--- src/rtl/axis_to_mt9v.sv ---
// AXI4-Stream (8-bit video) to MT9V-style parallel timing: data plus fm/ln.
// Line and frame timing come from parameters; the stream is pulled only on active ln slots.
module axis_to_mt9v #(
    parameter int H_ACTIVE = 752,
    parameter int V_ACTIVE = 480,
    parameter int H_BLANK  = 94,
    parameter int P1       = 71,
    parameter int P2       = 19,
    parameter int V_BLANK  = 45000,
    parameter int CNT_W    = 16
) (
    input  logic       pclk,
    input  logic       rst_n,
    input  logic [7:0] s_axis_video_tdata,
    input  logic       s_axis_video_tvalid,
    output logic       s_axis_video_tready,
    input  logic       s_axis_video_tuser,
    input  logic       s_axis_video_tlast,
    output logic [7:0] data,
    output logic       fm,
    output logic       ln,
    output logic       busy,
    output logic       err_underflow,
    output logic       err_eol,
    output logic       err_sof
);

    // state | meaning
    // IDLE  | discard non-SOF beats, wait for tvalid&tuser
    // LEAD  | fm high, ln low, P1 cycles before the first line
    // LINE  | one pixel slot per cycle, H_ACTIVE slots
    // HBLK  | ln low between lines, H_BLANK cycles
    // TRAIL | fm high after the last line, P2 cycles
    // VBLK  | fm low, V_BLANK cycles before the next SOF may be accepted
    typedef enum logic [2:0] {IDLE, LEAD, LINE, HBLK, TRAIL, VBLK} state_t;

    // A zero-length parameter still occupies one cycle.
    function automatic logic [CNT_W-1:0] term(input int n);
        return (n <= 1) ? '0 : CNT_W'(n - 1);
    endfunction

    localparam logic [CNT_W-1:0] LEAD_TC  = term(P1);
    localparam logic [CNT_W-1:0] PIX_TC   = term(H_ACTIVE);
    localparam logic [CNT_W-1:0] LINE_TC  = term(V_ACTIVE);
    localparam logic [CNT_W-1:0] HBLK_TC  = term(H_BLANK);
    localparam logic [CNT_W-1:0] TRAIL_TC = term(P2);
    localparam logic [CNT_W-1:0] VBLK_TC  = term(V_BLANK);

    state_t           state;
    logic [CNT_W-1:0] cnt;
    logic [CNT_W-1:0] linecnt;

    always_comb begin
        s_axis_video_tready = (state == LINE) ||
                              (state == IDLE && s_axis_video_tvalid && !s_axis_video_tuser);
    end

    always_ff @(posedge pclk or negedge rst_n) begin
        if (!rst_n) begin
            state         <= IDLE;
            cnt           <= '0;
            linecnt       <= '0;
            data          <= '0;
            fm            <= 1'b0;
            ln            <= 1'b0;
            busy          <= 1'b0;
            err_underflow <= 1'b0;
            err_eol       <= 1'b0;
            err_sof       <= 1'b0;
        end else begin
            fm            <= (state == LEAD) || (state == LINE) ||
                             (state == HBLK) || (state == TRAIL);
            ln            <= (state == LINE);
            busy          <= (state != IDLE);
            data          <= '0;
            err_underflow <= 1'b0;
            err_eol       <= 1'b0;
            err_sof       <= 1'b0;

            case (state)
                IDLE: begin
                    if (s_axis_video_tvalid && s_axis_video_tuser) begin
                        state <= LEAD;
                        cnt   <= '0;
                    end
                end
                LEAD: begin
                    if (cnt == LEAD_TC) begin
                        state   <= LINE;
                        cnt     <= '0;
                        linecnt <= '0;
                    end else begin
                        cnt <= cnt + CNT_W'(1);
                    end
                end
                LINE: begin
                    // A missing beat still spends its slot so output timing never stalls.
                    if (s_axis_video_tvalid) begin
                        data    <= s_axis_video_tdata;
                        err_sof <= s_axis_video_tuser && !(cnt == '0 && linecnt == '0);
                        err_eol <= s_axis_video_tlast != (cnt == PIX_TC);
                    end else begin
                        err_underflow <= 1'b1;
                    end
                    if (cnt == PIX_TC) begin
                        cnt   <= '0;
                        state <= (linecnt == LINE_TC) ? TRAIL : HBLK;
                    end else begin
                        cnt <= cnt + CNT_W'(1);
                    end
                end
                HBLK: begin
                    if (cnt == HBLK_TC) begin
                        state   <= LINE;
                        cnt     <= '0;
                        linecnt <= linecnt + CNT_W'(1);
                    end else begin
                        cnt <= cnt + CNT_W'(1);
                    end
                end
                TRAIL: begin
                    if (cnt == TRAIL_TC) begin
                        state <= VBLK;
                        cnt   <= '0;
                    end else begin
                        cnt <= cnt + CNT_W'(1);
                    end
                end
                VBLK: begin
                    if (cnt == VBLK_TC) begin
                        state <= IDLE;
                        cnt   <= '0;
                    end else begin
                        cnt <= cnt + CNT_W'(1);
                    end
                end
                default: begin
                    state <= IDLE;
                    cnt   <= '0;
                end
            endcase
        end
    end

endmodule

--- config.mk ---
export PLATFORM = asap7
export DESIGN_NAME = axis_to_mt9v
export DESIGN_NICKNAME = d
export VERILOG_FILES = /design/src/rtl/axis_to_mt9v.sv
export SDC_FILE = /design/constraint.sdc
export NUM_CORES = 1
export LEC_CHECK = 0
export BUFFER_PORTS_ARGS = -buffer_cell BUFx2_ASAP7_75t_R
export CAP_MARGIN = 30
export CORE_AREA = 2 2 11.3 18.3
export CORNER = BC
export CTS_CLUSTER_DIAMETER = 8
export DETAILED_ROUTE_END_ITERATION = 8
export DIE_AREA = 0 0 13.3 20.3
export PLACE_DENSITY_LB_ADDON = 0.1
export SLEW_MARGIN = 20
export SYNTH_ARGS = -nofsm -noshare
export SYNTH_HDL_FRONTEND = slang
export SYNTH_SLANG_ARGS = --single-unit
--- constraint.sdc ---
# times in ps, capacitances in fF
create_clock -name pclk -period 340 [get_ports pclk]
set_input_delay 17 -clock pclk [delete_from_list [all_inputs] [get_ports pclk]]
set_output_delay 17 -clock pclk [all_outputs]
set_load 2 [all_outputs]
# Word-level counts from Yosys, hierarchy flattened
# Index checks and enable logic that the tools add are counted.
dict set report word_totals {
  out_inout_bits 15
  romBits 0
  latchBits 0
  input_bits 13
  ramBits 0
  elab_cells 74
  reg_bits 49
  memories 0
}
dict set report op_classes {
  reduce_logical 18
  div_mod_pow 0
  eq_ne 18
  n_addsub 2
  order_cmp 0
  muxes 26
  n_bitwise 0
  shift 0
  n_mul 0
}
# cell count
set op_table {}
lappend op_table {{16-bit two-way mux} 8}
lappend op_table {{16-bit case mux with 6 select lines} 1}
lappend op_table {{16-bit by 1-bit adder with 16-bit output, second input constant} 2}
lappend op_table {{16-bit by 7-bit == test with 1-bit output, second input constant} 2}
lappend op_table {{16-bit logical NOT} 2}
lappend op_table {{16-bit case mux with 2 select lines} 1}
lappend op_table {{3-bit two-way mux} 7}
lappend op_table {{3-bit case mux with 6 select lines} 1}
lappend op_table {{16-bit by 10-bit == test with 1-bit output, second input constant} 1}
lappend op_table {{16-bit == test, second input constant} 1}
lappend op_table {{16-bit by 5-bit == test with 1-bit output, second input constant} 1}
lappend op_table {{16-bit by 9-bit == test with 1-bit output, second input constant} 1}
lappend op_table {{8-bit two-way mux} 2}
lappend op_table {{2-bit by 1-bit != test with 1-bit output, second input constant} 5}
lappend op_table {{3-bit by 2-bit == test with 1-bit output, second input constant} 2}
lappend op_table {{3-bit == test, second input constant} 2}
lappend op_table {{1-bit two-way mux} 6}
lappend op_table {{6-bit AND reduction} 1}
lappend op_table {{1-bit logical AND} 5}
lappend op_table {{1-bit logical OR} 4}
lappend op_table {{3-bit by 1-bit == test with 1-bit output, second input constant} 1}
lappend op_table {{3-bit logical NOT} 1}
lappend op_table {{3-bit AND reduction} 1}
lappend op_table {{3-bit nonzero test} 1}
lappend op_table {{other kinds (4)} 5}

# Logic depth before layout (Yosys ltp)
# Gate-level depths: netlist of the first run.
dict set report logic_depth {
  depth_word 6
  mapped_depth 9
  mapped_depth_nobuf 6
}

# Worst setup path before layout of the first run
# No wires, ideal clock.
dict set report synth_timing {
  kind {reg-to-reg}
  from {register cnt[2]}
  to {register cnt[14]}
  synth_period_minus_slack_ps 264.8
  setup_time_ps 14.7
  t_arrival_ps 250.1
  path_buffers 0
  stages_incl_launch_ff 7
  setup_slack_ps 75.2
  path_cell_list {DFFASRHQNx1 > OR4x2 > OR4x2 > OR4x2 > OR5x1 > XOR2x2 > OA21x2}
}
dict set report synth_between {
  elab_chain_len 3
}
# item line
set synth_rtl {}
lappend synth_rtl {{start: declaration} 50} ;# logic [CNT_W-1:0] cnt;
lappend synth_rtl {{start signal: assignment} 93} ;# cnt <= cnt + CNT_W'(1);
lappend synth_rtl {{start signal: assignment} 109} ;# cnt <= cnt + CNT_W'(1);
lappend synth_rtl {{start signal: assignment} 118} ;# cnt <= cnt + CNT_W'(1);
lappend synth_rtl {{16-bit by 1-bit adder with 16-bit output (tied with other cells)} n/a}
lappend synth_rtl {{16-bit two-way mux (on tied branches)} n/a}
lappend synth_rtl {{16-bit case mux with 6 select lines (*)} 80} ;# case (state)
# Mark *: on every way between the ends. The rest lies on a longest branch, timed or not.
# A chain may end at the register's enable or synchronous reset.

# Worst setup path in the final report of the first run
dict set report layout_timing {
  from {register cnt[1]}
  to {register cnt[14]}
}
# Same word-level chain as after synthesis.

==> impl_metrics.toml, run 1 <==
[clock_tree]
cts-root-buf = "BUFx4"
post_cts_resized = 0
cts_buffer_depth = 2
cts_setup_buffers = 0
cts_buffers = 5
cts.clk_slew.worst_paths_ps = 25
cts_tree = "done"
cts_hold_repair.buffers = 27
clkLatencyLatePin_ps = 46
cts_sinks = 49
htreeDepth = 2

[synth]
synthCells = 316
syn_area_per_cell_um2 = 0.139
synth_top_area_frac = 0.423
ys_seq_area_frac = 0.423
yosysWarnings = 1
synth_seq_cells = 49
yosys.area.top_type = "DFFASRHQNx1"
yosys-top-cells-area = "DFFASRHQNx1 (42%), AND3x1 (4.6%), INVx1 (4.2%)"
synth_top_flop_cell = "DFFASRHQNx1"
synthDistinctLibCells = 35
syn_area_um2 = 43.9
async_flop_share = 1.00

[timing]
period_needed_ps = 286
slew_headroom = 0.470
finalCritPeriodShare = 0.842
tightestPinTransition_ps = 170
rsz0062_at_grt = "false"
skew_ps = 4.16
hold_viol_final = 4
tns_ps = 0
timing.fmax_ghz = 3.49
maxSlewViolCount = 0
setup_viol = 0
finalHoldWorstSlack_ps = -2.60

[cells_and_area]
area_growth_pct = 22.3
insertedDiodeCount = 0
drive_above_1_share = 0.322
fin_nets = 425

[route]
dr.pass1.iters = 4
remaining_drc_errors = 0
vias = 3210
via_per_inst = 6.05
detail-route-antenna-nets = 0
wl_m2_um = 331
wirelength_um = 972
wl_m4_um = 36
avgRoutedWirePerCell_um = 1.83
drt-initial-drc-count = 56
routed-wl-m3_um = 570

[die]
die_x_um = 13.3
core_um2 = 147
initial_utilization = 0.298
dieArea_um2 = 270
dieHeight_um = 20.3
io_pins = 28
rows = 59

[worst_setup_path]
r2r_setup_slack_ps = 54
crit_chain = "OR4x2 > OR4x2 > OR4x2 > OR5x1 > XOR2x2 > OA21x2"
rr_endpoint = "cnt[14]"
worstSetupEndpointType = "register"
cp_data_arrival_time_ps = 320
worst-r2r-cell-count = 6
cp_max_fo = 8
crit_required_ps = 374
crit_buf_inv = 0
critPathMostFrequentCell = "OR4x2"
r2r_start = "cnt[1]"
cp_slowest_stage_delay_ps = 64
path_delay_family = "simple AND/OR/NAND/NOR gates"
cp_slowest_cell = "DFFASRHQNx1"
worstSetupStartpointType = "register"
crit_type = "register to register"

[power_and_ir_drop]
power-per-cell-area_nw_per_um2 = 5760
power_frac_clock = 0.429
swShare = 0.346
finalPower_mw = 0.309
p_int_mw = 0.202
p_sw_mw = 0.107
pwr-share-seq = 0.469
p_comb_frac = 0.102
ir_drop_mv = 1.84
p_leak_nw = 27.7

[place]
portBuffers = 27
dp_hpwl_um = 734
place.gp.congestion = 0.547

[min_path]
hp-class = "primary input to asynchronous set/reset pin"

[run_status]
status = "complete, but fails checks"
violations = "hold timing"

[global_routing]
grt_max_degree = 50
grt_usage = 0.0435
grt_pass1_vias = 2986
grt_overflow = 0
grt_pass1_wl_um = 1530

[job]
drv_cap = 0
-- cells in the mapped netlist, drive strengths merged, types with 2 or more instances --
library cell,number
OR2,10
XOR2,2
AND4,14
DFFASRHQN,49
BUF,17
AO21,17
OA21,7
OA211,9
AO32,3
AO22,3
AND3,23
OAI21,10
NOR2,9
AND2,20
AND5,6
INV,42
AOI22,10
NAND2,18
OR5,5
OR3,12
AOI21,4
OR4,8
XNOR2,11
-- cell families after synthesis --
family	share of synthesized area
xor+xnor	0.0479
other cells	0.000997
compound gates	0.179
flops	0.423
simple gates	0.277
buf+inv	0.0724
-- layout make-up --
type                    instances  area, µm²
inverters                      42       1.84
multi-input cells             207       22.1
flip-flops and latches         49       18.6
clock buffers                   5      0.510
fillers                       761       93.5
well taps                     118       3.44
tie cells                      49       2.14
repair buffers                 58       4.29
clock inverters                 3      0.773
-- power groups by stage --
stage                     clock [mW]  sequential (mW)  combinational, mW
after detailed placement           0            0.150             0.0252
after global routing           0.143            0.145             0.0336
after global placement             0            0.150             0.0252
final                          0.133            0.145             0.0316
after CTS                      0.137            0.145             0.0319
after floorplan                    0            0.149             0.0138
-- worst register-to-register path: cells and delay by family (launching register included) --
| kind | cells | stage delay, ps |
|---|---|---|
| and+or+nand+nor | 4 | 171 |
| xor gates and xnor gates | 1 | 26 |
| DFF | 1 | 64 |
| AOI/OAI and AO/OA | 1 | 15 |
-- worst max-delay path by stage --
stage | depth (start not counted) | end | start | slack (ps)
final | 6 | cnt[14] | cnt[1] | 54
after global routing | 6 | cnt[14] | cnt[1] | 50
after CTS | 6 | cnt[14] | cnt[1] | 55
after detailed placement | 6 | cnt[14] | cnt[1] | 58
after global placement | 6 | cnt[14] | cnt[1] | 60
after floorplan | 6 | cnt[14] | cnt[2] | 75
-- registers in the layout, indices dropped and copies added, names as in the netlist --
register       count
busy               1
cnt               16
data               8
err_eol            1
err_sof            1
err_underflow      1
fm                 1
linecnt           16
ln                 1
state              3
-- layer usage --
layer	track usage	up-vias	share of wire
M2	0.0800	1839	0.34
M1	-	1243	-
M6	0	0	0
M4	0.00756	25	0.037
M5	0.0153	0	0.034
M3	0.105	103	0.59
M7	0	-	0
-- through the flow --
stage / utilization / setup slack, ps / instance area [µm²] / cells / hold slack, ps
after global placement: 0.343 / 59.6 / 50.4 / 496 / 28.4
after detailed placement: 0.343 / 58.2 / 50.4 / 496 / 28.6
final: 0.365 / 53.7 / 53.6 / 531 / -2.60
after floorplan: - / 75.2 / 46.0 / 364 / 0.0965
after CTS: 0.365 / 55.3 / 53.6 / 531 / 1.42
after global routing: 0.365 / 50.0 / 53.6 / 531 / 1.29
-- placed cells by master, fill, tap and decap left out, drive strengths merged --
cell       synthesis  routed
OA211              9       9
NAND3              1       1
AO21              17      17
CKINVDC            0       2
AOI221             1       1
NOR2               9       9
OR4                8       8
AO221              1       1
OR3               12      12
AOI22             10      10
AO22               3       3
AND4              14      14
AOI211             1       1
OA21               7       7
DFFASRHQN         49      49
AND2              20      20
TIEHI              1      49
OR2               10      10
XOR2               2       2
NAND2             18      18
AND3              23      23
OR5                5       5
BUF               17      63
AO32               3       3
NOR3               1       1
INV               42      43
XNOR2             11      11
AO31               1       1
OAI21             10      10
AND5               6       6
AOI21              4       4
(Power assumes the default switching activity.)
==> run 2: changes to the inputs <==
--- a/config.mk
+++ b/config.mk
@@ -5,13 +5,14 @@
 export SDC_FILE = /design/constraint.sdc
 export NUM_CORES = 1
 export LEC_CHECK = 0
+export ABC_AREA = 1
 export BUFFER_PORTS_ARGS = -buffer_cell BUFx2_ASAP7_75t_R
 export CAP_MARGIN = 30
-export CORE_AREA = 2 2 11.3 18.3
+export CORE_AREA = 2 2 11.8 19.2
 export CORNER = BC
 export CTS_CLUSTER_DIAMETER = 8
 export DETAILED_ROUTE_END_ITERATION = 8
-export DIE_AREA = 0 0 13.3 20.3
+export DIE_AREA = 0 0 13.8 21.2
 export PLACE_DENSITY_LB_ADDON = 0.1
 export SLEW_MARGIN = 20
 export SYNTH_ARGS = -nofsm -noshare
==> constraint.sdc (replaced) <==
# times in ps, capacitances in fF
create_clock -name pclk -period 240 [get_ports pclk]
set_input_delay 12 -clock pclk [delete_from_list [all_inputs] [get_ports pclk]]
set_output_delay 12 -clock pclk [all_outputs]
set_load 2 [all_outputs]
==> run 2 against run 1 <==
Against the previous run:
- the flow now finishes without violations
- clock skew is 0.81 ps lower
- register-to-register slack worse by 37 ps
- critical path depth is 3 higher
- largest cell class unchanged
- area after synthesis is 11% higher
- sequential cell count stayed put
- die area is 8.4% higher
- design area is 11% higher
- via count is 1.5% higher
- sequential share of layout area is 3.3 points lower
==> impl_metrics.toml, run 2 <==
[run_status]
status = "complete, no violations"

[min_path]
min_to = "err_sof"
hp-class = "primary input to register"
hp-start = "s_axis_video_tuser"
hold_path_depth = 4

[worst_setup_path]
worstSetupEndpointType = "register"
crit_type = "register to register"
r2r_setup_slack_ps = 16
cp_data_arrival_time_ps = 258
worstSetupStartpointType = "register"
cp_max_fo = 12
rr_endpoint = "linecnt[3]"
worst-r2r-cell-count = 9
crit_required_ps = 274
r2r_start = "cnt[5]"

[route]
wirelength_um = 1060
vias = 3259
remaining_drc_errors = 0
drt-initial-drc-count = 66
detail-route-antenna-nets = 0
via_per_inst = 5.46
dr.pass1.iters = 2
avgRoutedWirePerCell_um = 1.78

[synth]
yosys-top-cells-area = "DFFASRHQNx1 (38%), NOR2x1 (7.4%), NAND2x1 (6.5%)"
ys_seq_area_frac = 0.382
async_flop_share = 1.00
yosys.area.top_type = "DFFASRHQNx1"
syn_area_per_cell_um2 = 0.136
synthCells = 357
syn_area_um2 = 48.7
synth.most_common_cell = "INVx1"
synth_seq_cells = 49
synth_top_area_frac = 0.382
yosysWarnings = 1
synthDistinctLibCells = 35
synth_top_flop_cell = "DFFASRHQNx1"
synth_common_cells = "INVx1 (50), DFFASRHQNx1 (49), NOR2x1 (41), NAND2x1 (36), AND3x1 (24)"

[die]
dieArea_um2 = 293
initial_utilization = 0.294
core_um2 = 165
die_x_um = 13.8
io_pins = 28
rows = 63
dieHeight_um = 21.2

[timing]
setup_slack_ps = 16.2
maxSlewViolCount = 0
skew_ps = 3.36
rsz0062_at_grt = "false"
setup_viol = 0
finalHoldWorstSlack_ps = 3.83
slew_headroom = 0.465
timing.fmax_ghz = 4.47
tns_ps = 0
tightestPinTransition_ps = 171
period_needed_ps = 224
hold_viol_final = 0
finalCritPeriodShare = 0.933

[clock_tree]
cts_sinks = 49
cts_buffers = 5
cts.clk_slew.worst_paths_ps = 24
clkLatencyLatePin_ps = 46
cts_tree = "done"
post_cts_resized = 0
cts_buffer_depth = 2
cts-root-buf = "BUFx4"
htreeDepth = 2

[global_routing]
grt_max_degree = 50
grt_pass1_vias = 3260
use_m2 = 0.0804
use_m3 = 0.113
grt_usage = 0.0455
top_usage_layer = "M3"
grt_overflow = 0
use_m4 = 0.00865
grt_pass1_wl_um = 1700

[power_and_ir_drop]
ir_drop_mv = 5.57
power-per-cell-area_nw_per_um2 = 19400
p_leak_nw = 30.0

[cells_and_area]
fin_nets = 483
drive_above_1_share = 0.316
insertedDiodeCount = 0
area_growth_pct = 21.9
mostFrequentLayoutCells = "BUFx2 (55), INVx1 (50), DFFASRHQNx1 (49), TIEHIx1 (49), NOR2x1 (41)"
final_common_cell = "BUFx2"
reg.largest.list = "cnt x16, linecnt x16, data x8"

[place]
pre_cts_slack_ps = 18.4
portBuffers = 27
place.gp.congestion = 0.547
dp_hpwl_um = 818

[job]
drv_cap = 0
==> run 2: area by class of cell <==
class / instances / area [µm²]
clock buffers: 5 / 0.510
clock inverters: 3 / 0.510
fillers: 871 / 106
inverters: 56 / 2.61
multi-input cells: 237 / 25.6
flip-flops and latches: 49 / 18.6
well taps: 126 / 3.67
tie cells: 49 / 2.14
repair buffers: 72 / 5.67
==> run 2: cells by family after synthesis <==
group                  Yosys count  synth area share
buffers and inverters           70            0.0911
flip-flops                      49             0.382
AO/OA/AOI/OAI                   69             0.166
XOR/XNOR                        13            0.0429
AND/OR/NAND/NOR                155             0.318
other                            1          0.000899
==> run 2: per-stage QoR <==
| step | cells | util | power, mW | cell area [µm²] |
|---|---|---|---|---|
| 3_3_place_gp | 561 | 0.340 | 0.967 | 56.2 |
| 4_1_cts | 597 | 0.359 | 1.17 | 59.3 |
| 3_5_place_dp | 561 | 0.340 | 0.967 | 56.2 |
| 2_1_floorplan | 405 | - | 0.857 | 50.8 |
| 5_1_grt | 597 | 0.359 | 1.20 | 59.3 |
| 6_report | 597 | 0.359 | 1.15 | 59.3 |
==> run 2: worst max-delay path: stages, from the launching register on <==
cell,delay [ps]
DFFASRHQNx1,66
NAND2x2,20
NOR2x1,13
NAND2x1,12
OAI21x1,15
NAND2x2,16
NOR2x2,20
BUFx6f,23
OAI21x1,8
AND2x4,16
==> run 2: where the power goes <==
group          switching, mW  internal (mW)  total [mW]
Sequential            0.0439          0.272       0.315
Combinational          0.402          0.249       0.652
Clock                  0.123         0.0612       0.184
Total                  0.570          0.582        1.15
==> run 2: metal layers <==
layer,vias up,wire length (µm),share of wire
M5,0,31,0.029
M3,70,646,0.61
M6,0,0,0
M1,1318,-,-
M7,-,0,0
M2,1849,357,0.34
M4,22,27,0.025
==> run 2: worst max-delay path by stage <==
stage / startpoint / endpoint / cells after the start
final: cnt[5] / linecnt[3] / 9
after global routing: cnt[14] / linecnt[4] / 9
after CTS: cnt[5] / linecnt[4] / 9
after detailed placement: cnt[5] / linecnt[4] / 9
after global placement: cnt[5] / linecnt[4] / 9
after floorplan: state[0] / linecnt[3] / 9
==> run 2: timing repair <==
| action | CTS | global route |
|---|---|---|
| endpoints found under the hold margin | 16 | 0 |
| setup endpoints to repair | 0 | 0 |
| setup buffers | 0 | 0 |
| hold buffers | 28 | 0 |
